File: src/rtl/lsu_bus_adapter.sv
// lsu_bus_adapter
//
// Sits between the single-cycle core's memory stage and a registered
// req/gnt/rvalid data bus. It turns a zero-latency load/store into a bus
// transaction and stalls the core until that transaction finishes. It also
// steers store bytes onto the right lanes and extracts and extends load data.
// A misaligned access is rejected in the same cycle and never reaches the bus.
// A transaction that takes too long is closed out with an error, so the core
// can never hang.
//
// Parameters
//   DATA_WIDTH      data/address width (only 32 is supported)
//   TIMEOUT_CYCLES  cycles allowed in REQ+WAIT before forcing completion (>= 2)
//
// Ports
//   clk, rst_n        clock, asynchronous active-low reset
//   req_valid_i       core memory access (MemRead | MemWrite), held while stalled
//   we_i              1 = store, 0 = load
//   funct3_i          RV32I width/sign code
//   addr_i            byte address from the ALU
//   wr_data_i         raw rs2 value
//   rd_data_o         extended load result, valid in the DONE cycle
//   stall_o           freezes PC and register writeback
//   misaligned_o      pulse for a rejected misaligned access
//   bus_err_o         pulse in the DONE cycle after a timeout
//   bus_req_o ..      registered bus request, write flag, word address,
//   bus_wdata_o       byte enables and lane-replicated write data
//   bus_gnt_i         request accepted
//   bus_rvalid_i      read data valid
//   bus_rdata_i       read data word

module lsu_bus_adapter #(
  parameter int DATA_WIDTH     = 32,
  parameter int TIMEOUT_CYCLES = 64
) (
  input  logic                  clk,
  input  logic                  rst_n,
  input  logic                  req_valid_i,
  input  logic                  we_i,
  input  logic [2:0]            funct3_i,
  input  logic [DATA_WIDTH-1:0] addr_i,
  input  logic [DATA_WIDTH-1:0] wr_data_i,
  output logic [DATA_WIDTH-1:0] rd_data_o,
  output logic                  stall_o,
  output logic                  misaligned_o,
  output logic                  bus_err_o,
  output logic                  bus_req_o,
  output logic                  bus_we_o,
  output logic [DATA_WIDTH-1:0] bus_addr_o,
  output logic [3:0]            bus_be_o,
  output logic [DATA_WIDTH-1:0] bus_wdata_o,
  input  logic                  bus_gnt_i,
  input  logic                  bus_rvalid_i,
  input  logic [DATA_WIDTH-1:0] bus_rdata_i
);

  localparam logic [1:0] S_IDLE = 2'd0;
  localparam logic [1:0] S_REQ  = 2'd1;
  localparam logic [1:0] S_WAIT = 2'd2;
  localparam logic [1:0] S_DONE = 2'd3;

  localparam int TIMER_W = $clog2(TIMEOUT_CYCLES);
  localparam logic [TIMER_W-1:0] TIMER_LAST = TIMER_W'(TIMEOUT_CYCLES - 1);

  logic [1:0]            state;
  logic [2:0]            funct3_q;
  logic [1:0]            off_q;
  logic [TIMER_W-1:0]    timer;
  logic [DATA_WIDTH-1:0] rd_data_q;

  logic                  is_byte;
  logic                  is_half;
  logic                  misaligned_access;
  logic                  accept;
  logic                  reject;
  logic [3:0]            be_next;
  logic [DATA_WIDTH-1:0] wdata_next;
  logic [7:0]            ld_byte;
  logic [15:0]           ld_half;
  logic [DATA_WIDTH-1:0] load_ext;

  // Access size decode. Loads and stores give different meanings to the
  // upper funct3 bit. Any code that does not name a byte or halfword access
  // is treated as a full word, so undefined codes behave as LW/SW.
  always_comb begin
    is_byte = 1'b0;
    is_half = 1'b0;
    if (we_i) begin
      is_byte = (funct3_i == 3'b000);
      is_half = (funct3_i == 3'b001);
    end else begin
      is_byte = (funct3_i == 3'b000) || (funct3_i == 3'b100);
      is_half = (funct3_i == 3'b001) || (funct3_i == 3'b101);
    end
  end

  assign misaligned_access = (is_half && addr_i[0]) ||
                             (!is_byte && !is_half && (addr_i[1:0] != 2'b00));

  assign accept = (state == S_IDLE) && req_valid_i && !misaligned_access;
  assign reject = rst_n && (state == S_IDLE) && req_valid_i && misaligned_access;

  // Store lane steering. The bus sees the value replicated across every lane,
  // and the byte enables pick the lane that is actually written. Loads always
  // fetch the whole word and select the bytes afterwards.
  always_comb begin
    be_next    = 4'b1111;
    wdata_next = wr_data_i;
    if (we_i) begin
      if (is_byte) begin
        be_next    = 4'b0001 << addr_i[1:0];
        wdata_next = {4{wr_data_i[7:0]}};
      end else if (is_half) begin
        be_next    = 4'b0011 << {addr_i[1], 1'b0};
        wdata_next = {2{wr_data_i[15:0]}};
      end
    end
  end

  // Load extraction uses the byte offset and funct3 latched at accept time.
  // This is safe even though the core holds its inputs stable while stalled.
  always_comb begin
    ld_byte = bus_rdata_i[7:0];
    case (off_q)
      2'd0:    ld_byte = bus_rdata_i[7:0];
      2'd1:    ld_byte = bus_rdata_i[15:8];
      2'd2:    ld_byte = bus_rdata_i[23:16];
      default: ld_byte = bus_rdata_i[31:24];
    endcase
    ld_half  = off_q[1] ? bus_rdata_i[31:16] : bus_rdata_i[15:0];
    load_ext = bus_rdata_i;
    case (funct3_q)
      3'b000:  load_ext = {{24{ld_byte[7]}}, ld_byte};
      3'b001:  load_ext = {{16{ld_half[15]}}, ld_half};
      3'b100:  load_ext = {24'h000000, ld_byte};
      3'b101:  load_ext = {16'h0000, ld_half};
      default: load_ext = bus_rdata_i;
    endcase
  end

  // The stall drops in DONE, when the core commits. It also drops
  // immediately for a rejected misaligned access, so the core moves on
  // without touching the bus.
  assign stall_o      = rst_n && req_valid_i && (state != S_DONE) &&
                        !((state == S_IDLE) && misaligned_access);
  assign misaligned_o = reject;
  assign rd_data_o    = reject ? '0 : rd_data_q;

  // Main controller. The timer only advances in REQ and WAIT. Reaching its
  // last value without completing forces DONE with a zero result and an
  // error pulse. rvalid is only ever sampled in WAIT, so stray responses
  // seen in other states are ignored. This covers responses after a
  // timeout and responses after a reset.
  always_ff @(posedge clk or negedge rst_n) begin
    if (!rst_n) begin
      state       <= S_IDLE;
      funct3_q    <= 3'b000;
      off_q       <= 2'b00;
      timer       <= '0;
      rd_data_q   <= '0;
      bus_err_o   <= 1'b0;
      bus_req_o   <= 1'b0;
      bus_we_o    <= 1'b0;
      bus_addr_o  <= '0;
      bus_be_o    <= 4'b0000;
      bus_wdata_o <= '0;
    end else begin
      bus_err_o <= 1'b0;
      case (state)
        S_IDLE: begin
          if (accept) begin
            state       <= S_REQ;
            funct3_q    <= funct3_i;
            off_q       <= addr_i[1:0];
            timer       <= '0;
            bus_req_o   <= 1'b1;
            bus_we_o    <= we_i;
            bus_addr_o  <= {addr_i[DATA_WIDTH-1:2], 2'b00};
            bus_be_o    <= be_next;
            bus_wdata_o <= wdata_next;
          end
        end
        S_REQ: begin
          if (bus_gnt_i && bus_we_o) begin
            state     <= S_DONE;
            bus_req_o <= 1'b0;
          end else if (timer == TIMER_LAST) begin
            state     <= S_DONE;
            bus_req_o <= 1'b0;
            bus_err_o <= 1'b1;
            rd_data_q <= '0;
          end else if (bus_gnt_i) begin
            state     <= S_WAIT;
            bus_req_o <= 1'b0;
            timer     <= timer + 1'b1;
          end else begin
            timer <= timer + 1'b1;
          end
        end
        S_WAIT: begin
          if (bus_rvalid_i) begin
            state     <= S_DONE;
            rd_data_q <= load_ext;
          end else if (timer == TIMER_LAST) begin
            state     <= S_DONE;
            bus_err_o <= 1'b1;
            rd_data_q <= '0;
          end else begin
            timer <= timer + 1'b1;
          end
        end
        default: begin
          state <= S_IDLE;
        end
      endcase
    end
  end

endmodule

File: config.mk
export PLATFORM = ihp-sg13g2
export DESIGN_NAME = lsu_bus_adapter
export DESIGN_NICKNAME = d
export VERILOG_FILES = /design/src/rtl/lsu_bus_adapter.sv
export SDC_FILE = /design/constraint.sdc
export NUM_CORES = 1
export LEC_CHECK = 0
export BUFFER_PORTS_ARGS = -buffer_cell sg13g2_buf_2
export CORE_UTILIZATION = 35
export DETAILED_ROUTE_END_ITERATION = 16
export GPL_ROUTABILITY_DRIVEN = 0
export SLEW_MARGIN = 10
export SYNTH_ARGS = -nofsm -noshare
export SYNTH_HDL_FRONTEND = slang
export SYNTH_SLANG_ARGS = --single-unit
File: constraint.sdc
create_clock -name clk -period 1.3 [get_ports clk]
set_input_delay 0.13 -clock clk [delete_from_list [all_inputs] [get_ports clk]]
set_output_delay 0.13 -clock clk [all_outputs]
set_load 0.005 [all_outputs]
-- After elaboration in Yosys (flattened, before gate mapping)
Cells that the tools add are included.
- register bits after elaboration: 114
- input port bits: 105
- output and inout port bits: 105
- word-level logic and storage cells: 101
- add/sub/neg operators: 1
- equality and inequality tests: 17
- shift operators: 2
- multiplexer cells: 37
- reduce and logical (&&, ||, !) cells: 33
- operators with widths (operator ; number):
    $mux W32 ; 7
    $pmux W32 S4 ; 1
    $pmux W32 S2 ; 1
    $mux W6 ; 4
    $pmux W8 S3 ; 1
    $pmux W6 S3 ; 1
    $mux W16 ; 1
    $logic_and A1 B1 Y1 ; 13
    $eq A3 B3 Y1 const B ; 4
    $mux W2 ; 6
    $mux W4 ; 3
    $mux W1 ; 9
    $ne A2 B2 Y1 const B ; 4
    $add A6 B1 Y6 const B ; 1
    $eq A3 B1 Y1 const B ; 2
    $eq A6 B6 Y1 const B ; 1
    $logic_not A3 Y1 ; 2
    $pmux W2 S3 ; 1
    $reduce_and A3 Y1 ; 2
    $reduce_bool A2 Y1 ; 3
    $eq A2 B1 Y1 const B ; 2
    $eq A2 B2 Y1 const B ; 2
    $logic_not A1 Y1 ; 4
    $logic_not A2 Y1 ; 2
    other kinds (9) ; 13

-- Depth between registers and ports, before layout
Gate-level depths: netlist (run 1).
- depth in word-level cells: 11
- depth in mapped cells: 8
- gate-level depth less buffers: 5

-- Least setup slack after synthesis (run 1)
OpenSTA, ideal clock, no wires.
- path kind: input -> output
- from: input funct3_i[2]
- to: output rd_data_o[10]
- arrival: 914 ps
- required time: 1170 ps
- path slack: 256 ps
- stages: 6
- buffers on the path: 1
- cell sequence: a21oi_2 -> a21o_1 -> and2_2 -> nor4_2 -> buf_8 -> nor2b_2
- word-level cells in the longest chain between the ends: 9
- elaborated cells on any way between the ends: 16
- classes of those cells: 3 x eq/ne; 3 x mux; 10 x reduce/logical
- RTL lines (item ; line ; text):
    start, declared ; 40 ; input logic [2:0] funct3_i,
    $eq A3 B3 Y1 (tied with other cells) ; 92 ; is_byte = (funct3_i == 3'b000) || (funct3_i == 3'b100);
    $logic_or A1 B1 Y1 (on tied branches) ; 92, 93 ;
    $mux W1 ; 88 ; if (we_i) begin
    $logic_not A1 Y1 ; 98 ; (!is_byte && !is_half && (addr_i[1:0] != 2'b00));
    $logic_and A1 B1 Y1 (2 in series) ; 98 ;
    $logic_or A1 B1 Y1 (*) ; 97 ; assign misaligned_access = (is_half && addr_i[0]) ||
    $logic_and A1 B1 Y1 (*) ; 101 ; assign reject = rst_n && (state == S_IDLE) && req_valid_i && misaligned_access;
    $mux W32 (*) ; 147 ; assign rd_data_o = reject ? '0 : rd_data_q;
    end, declared ; 43 ; output logic [DATA_WIDTH-1:0] rd_data_o,
Every way passes the cells marked *; elsewhere a longest branch is shown, timed or not.

-- Final worst setup path (run 1)
- from: register state[0]
- to: output rd_data_o[5]
- word-level cells in the longest chain between the ends: 5
- RTL lines (item ; line ; text):
    start, declared ; 65 ; logic [1:0] state;
    start signal, assigned ; 156 ; state <= S_IDLE;
    start signal, assigned ; 172 ; state <= S_REQ;
    start signal, assigned ; 185 ; state <= S_DONE;
    $logic_not A2 Y1 ; 101 ;
    $logic_and A1 B1 Y1 (3 in series) ; 101 ;
    $mux W32 ; 147 ;
No other way between the ends.

==> results of run 1 <==
synth_stat cells:
| master | number | area (µm²) |
|---|---|---|
| dfrbpq_1 | 114 | 5580 |
| nand4_1 | 4 | 43.5 |
| tielo | 1 | 7.26 |
| a21oi_2 | 1 | 14.5 |
| a22oi_1 | 15 | 163 |
| nand3b_1 | 1 | 12.7 |
| nor2b_1 | 19 | 172 |
| nand3_1 | 9 | 81.6 |
| nor2_2 | 1 | 10.9 |
| o21ai_1 | 29 | 263 |
| mux2_2 | 1 | 20.0 |
| inv_1 | 15 | 81.6 |
| nor4_1 | 1 | 10.9 |
| nor4_2 | 1 | 21.8 |
| nor2_1 | 15 | 109 |
| buf_2 | 22 | 200 |
| a21oi_1 | 50 | 454 |
| and2_1 | 14 | 127 |
| or2_1 | 6 | 54.4 |
| a221oi_1 | 4 | 58.1 |
| nor2b_2 | 30 | 381 |
| and2_2 | 1 | 10.9 |
| mux2_1 | 85 | 1540 |
| nand2_1 | 33 | 240 |
| or3_1 | 1 | 12.7 |
| nand2b_1 | 5 | 45.4 |
| buf_8 | 5 | 118 |
| buf_4 | 6 | 87.1 |
| a21o_1 | 41 | 521 |
| nor3_2 | 1 | 16.3 |
| nor3_1 | 8 | 72.6 |
| buf_1 | 14 | 102 |
power groups by stage:
stage                     combinational (mW)  clock (mW)  sequential (mW)
after floorplan                         2.55           0             7.49
after global placement                  4.21           0             7.74
after detailed placement                4.28           0             7.73
after CTS                               4.48        5.16             7.72
after global routing                    4.88        5.36             7.85
final                                   4.49        5.12             7.71
final cells by class:
| cell class | count | area share (%) |
|---|---|---|
| clock inverters | 14 | 0.497 |
| multi-input cells | 376 | 29.2 |
| inverters | 15 | 0.533 |
| tie cells | 2 | 0.0947 |
| flip-flops and latches | 114 | 36.5 |
| repair buffers | 343 | 23.4 |
| clock buffers | 49 | 9.81 |
state kept, by name (all words and copies together), names as in the netlist:
name	flops
rd_data_q	32
bus_wdata_o	32
bus_err_o	1
state	2
off_q	2
timer	6
bus_addr_o	30
funct3_q	3
bus_we_o	1
bus_be_o	4
bus_req_o	1
worst min-delay path by stage:
stage | slack (ns) | end | start | cells past startpoint
2_1_floorplan | 0.23 | bus_addr_o[10] | rst_n | 0
6_report | 0.02 | rd_data_q[7] | bus_rvalid_i | 3
4_1_cts | 0.02 | state[0] | bus_gnt_i | 4
3_5_place_dp | 0.28 | rd_data_q[1] | rd_data_q[1] | 2
3_3_place_gp | 0.27 | rd_data_q[1] | rd_data_q[1] | 2
5_1_grt | 0.02 | rd_data_q[7] | bus_rvalid_i | 3
routing by layer:
layer	global-route usage [%]	share of wire [%]	routed length [µm]	up-vias
Metal1	-	-	-	2726
Metal5	0	0	0	-
Metal2	18.2	51	13600	2392
Metal4	0	0.44	116	0
Metal3	13.7	48	12800	35
logic make-up (layout without fill, tap and decap cells):
family / count (synthesis) / after routing / share of synthesized area (%)
mux: 86 / 86 / 14.7
flops: 114 / 114 / 52.5
compound gates: 140 / 140 / 13.8
buf+inv: 62 / 421 / 5.53
other cells: 1 / 2 / 0.0682
simple gates: 150 / 150 / 13.4
critical path: stages, from the launching register on:
cell      delay [ns]
dfrbpq_2        0.19
buf_8           0.08
nor4_2          0.17
buf_8           0.15
buf_16          0.09
nor2b_2         0.03
buf_2           0.08
what timing repair did:
item / CTS / global route
hold buffers: 48 / 0
setup buffers: 4 / 3
endpoints found under the hold margin: 48 / 0
resized for setup: 14 / 6
pin swaps: 1 / 2
setup endpoints to repair: 33 / 93
==> flow_summary.json, run 1 <==
{
  "p_clk_share_pct": 29.6,
  "status": "finished, violations left",
  "ant_nets": 0,
  "crit_fanout": 7,
  "p_int_mw": 13.3,
  "final_hold_viol_count": 0,
  "grt_start_max_net_pins": 17,
  "cts_tree": "built",
  "p_sw_mw": 3.99,
  "mostFrequentLayoutCells": "buf_2 (219), dfrbpq_1 (112), mux2_1 (85)",
  "seqCellArea_mm2": 0.00559,
  "drt_iter0_drc": 164,
  "r2r-start": "off_q[1]",
  "final_common_cell": "buf_2",
  "critPathKind": "reg -> out",
  "placed_area_mm2": 0.0127,
  "setup_ws_ns": 0.0119,
  "cts_root_buf": "buf_8",
  "drv_fanout": 1,
  "end_kind": "primary output",
  "max_freq_ghz": 0.776,
  "htree_levels": 5,
  "yosys_warnings": 1,
  "worstPathRequired_ns": 1.17,
  "routed_wl_mm": 26.5,
  "maxCapViolations": 0,
  "swShare_pct": 23.0,
  "rr_endpoint": "rd_data_q[6]",
  "grt_pass1_wl_mm": 39.5,
  "first_pass_iters": 4,
  "io_pins": 210,
  "p_total_mw": 17.3,
  "clk_pin_slew_ns": 0.03,
  "cts_buffer_depth": 3,
  "arrival_ns": 1.16,
  "multiInputGateArea_mm2": 0.00448,
  "core.rowCount": 45,
  "grt_setup_unrepaired": "true",
  "ys_types": 32,
  "leakagePower_nw": 1030,
  "num_antenna_cells": 0,
  "ys_seq_area_share_pct": 52.5,
  "worst-r2r-cell-count": 6,
  "fill_cells": 1624,
  "clk_latency_ns": 0.36,
  "dp_hpwl_mm": 20.0,
  "peakVddDrop_uv": 9250,
  "min_path_type": "in -> reg",
  "synth_cells": 553,
  "pwr-share-comb_pct": 25.9,
  "area_growth_syn_to_layout_pct": 44.1,
  "drc_errors": 0,
  "routedWlPerCell_um": 29.0,
  "grt_pass1_vias": 5610,
  "gr-total-overflow": 0,
  "start_util_pct": 36.0,
  "skew_ns": 0.00585,
  "layout.nets": 1006,
  "gr-usage-all-layers_pct": 7.86,
  "start_kind": "flip-flop",
  "p_per_area_mw_per_mm2": 1130,
  "r2r_slack_ns": 0.10,
  "syn_avg_cell_area_um2": 19.2,
  "slew_headroom_pct": 88.3,
  "route.vias.total": 5153,
  "post-route-min-period_ns": 1.29,
  "cts_buffers": 49,
  "failed_checks": "fanout limit",
  "final_util_pct": 51.9,
  "slew_viol_final": 0,
  "setup_viol": 0,
  "fin_crit_sh_pct": 99.1,
  "dieArea_mm2": 0.0438,
  "cts_sinks": 114,
  "drt-vias-per-instance": 5.64,
  "worstSetupEndpoint": "rd_data_o[5]",
  "worst_hold_slack_ns": 0.0227,
  "numPortBuffers": 207,
  "worst_slew_pin_slew_ns": 0.294,
  "die_h_um": 209,
  "drive_above_1_share_pct": 35.8,
  "finalSetupTns_ns": 0,
  "fin_area_mm2": 0.0153,
  "finalNonFillerCells": 913,
  "place_inst": 795,
  "antenna_found_initial": 0,
  "ys_seq_elements": 114,
  "critPathLaunch": "state[0]",
  "placeableCoreArea_mm2": 0.0296,
  "netlist_area_mm2": 0.0106,
  "tap_cells": 0,
  "die_w_um": 209,
  "dp_slack_ns": 0.0595,
  "seqPwrFrac_pct": 44.5
}
No activity file was read; power rests on OpenSTA's default activity.
==> inputs of run 2 (changes only) <==
CTS_BUF_LIST = sg13g2_buf_4 sg13g2_buf_8   (was unset)
PLACE_DENSITY = 0.69   (was unset)
==> run 2 against run 1 <==
Against the previous run: the flow still finishes with violations (fanout limit); non-clock buffer count is 31 lower; worst hold slack improved by 0.0043 ns; sequential share of layout area up 2.4 points; global-route usage shrank 0.20 points; critical path type unchanged; power decreased by 6.7%.
==> flow_summary.json, run 2 (synthesis gave the netlist of run 1 again) <==
{
  "status": "finished, violations left",
  "failed_checks": "fanout limit",
  "drv_fanout": 1,
  "end_kind": "primary output",
  "drive_above_1_share_pct": 36.5,
  "routedWlPerCell_um": 28.9,
  "route.vias.total": 5050,
  "final_common_cell": "buf_2",
  "slew_viol_final": 0,
  "numPortBuffers": 207,
  "num_antenna_cells": 0,
  "peakVddDrop_uv": 7240,
  "grt_start_max_net_pins": 17,
  "worst_hold_slack_ns": 0.0270,
  "mostFrequentLayoutCells": "buf_2 (218), dfrbpq_1 (112), mux2_1 (85)",
  "final_hold_viol_count": 0,
  "io_pins": 210,
  "setup_viol": 0,
  "start_kind": "flip-flop",
  "clk_latency_ns": 0.30,
  "cts_root_buf": "buf_8",
  "crit_fanout": 8,
  "first_pass_iters": 4,
  "maxCapViolations": 0,
  "drt_iter0_drc": 202,
  "gr-usage-all-layers_pct": 7.66,
  "r2r_slack_ns": 0.11,
  "min_path_type": "in -> reg",
  "clk_pin_slew_ns": 0.02,
  "drt-vias-per-instance": 5.73,
  "post-route-min-period_ns": 1.22,
  "reg.largest.list": "bus_wdata_o x32, rd_data_q x32, bus_addr_o x30",
  "drc_errors": 0,
  "tap_cells": 0,
  "dieArea_mm2": 0.0438,
  "ant_nets": 0,
  "placeableCoreArea_mm2": 0.0296,
  "cts_sinks": 114,
  "grt_setup_unrepaired": "false",
  "max_freq_ghz": 0.819,
  "cts_buffers": 49,
  "worstPathRequired_ns": 1.17,
  "arrival_ns": 1.09,
  "p_per_area_mw_per_mm2": 1120,
  "start_util_pct": 36.0,
  "cts_buffer_depth": 3,
  "worst_slew_pin_slew_ns": 0.237,
  "routed_wl_mm": 25.5,
  "skew_ns": 0.00632,
  "leakagePower_nw": 1060,
  "grt_pass1_vias": 5518,
  "htree_levels": 5,
  "slew_headroom_pct": 90.5,
  "fin_crit_sh_pct": 93.9,
  "die_h_um": 209,
  "p_total_mw": 16.2,
  "cts_tree": "built",
  "gr-total-overflow": 0,
  "area_growth_syn_to_layout_pct": 35.2,
  "finalSetupTns_ns": 0,
  "critPathKind": "reg -> out",
  "grt_pass1_wl_mm": 38.4,
  "layout.nets": 975,
  "dp_hpwl_mm": 20.3,
  "core.rowCount": 45,
  "die_w_um": 209,
  "antenna_found_initial": 0
}
[run 2: changes by cell type in the layout (fill, tap and decap cells not counted), moves of 2 or more]
cell           change
buf_1              +7
buf_16            -17
buf_8             +18
dlygate4sd3_1     -38
nor2b_1            +2
nor2b_2            -2
[run 2: metal layers]
metal | GRT usage, % | up-vias | wire length, µm
Metal1 | - | 2651 | -
Metal2 | 17.8 | 2322 | 12700
Metal3 | 13.2 | 77 | 12300
Metal4 | 0 | 0 | 545
Metal5 | 0 | - | 0
[run 2: final timing paths]
| path | cells past startpoint | from | to |
|---|---|---|---|
| hold reg to reg | 2 | rd_data_q[1] | rd_data_q[1] |
| hold / removal | 2 | addr_i[9] | bus_addr_o[9] |
| setup / recovery | 6 | state[0] | rd_data_o[15] |
| setup reg to reg | 7 | timer[0] | rd_data_q[27] |
| max in group asynchronous | 4 | rst_n | bus_addr_o[15] |
| min in group asynchronous | 2 | rst_n | bus_wdata_o[4] |
[run 2: power breakdown]
part	switching [mW]	total (mW)	internal, mW
Sequential	0.645	7.68	7.04
Clock	1.27	4.05	2.78
Combinational	1.86	4.42	2.56
[run 2: cell type report]
class | count | area, µm²
fill | 1704 | 15200
timing repair buffer | 312 | 3010
clock buffer | 49 | 1160
multi-input combinational | 376 | 4460
tie | 2 | 14.5
inverter | 15 | 81.6
sequential | 114 | 5590
clock inverter | 14 | 76.2
[run 2: per-stage QoR]
step,instance area [µm²],std cells,setup slack [ns],util [%]
2_1_floorplan,10600,554,0.256,-
3_3_place_gp,12800,800,0.0936,43.2
3_5_place_dp,12800,800,0.0521,43.2
4_1_cts,14200,869,0.00939,47.9
5_1_grt,14400,882,0.00306,48.7
6_report,14400,882,0.0792,48.7
[run 2: repair_timing]
item / CTS / global route
endpoints found under the setup margin: 30 / 81
setup buffers: 1 / 8
endpoints found under the hold margin: 5 / 5
pin swaps: 1 / 3
hold buffers: 5 / 5
gates resized for setup: 9 / 10
[run 2: worst max-delay path, stage by stage (launching register included)]
cell	delay, ns
dfrbpq_2	0.19
buf_8	0.08
nor4_2	0.16
buf_8	0.15
buf_8	0.10
nor2b_2	0.03
buf_2	0.08
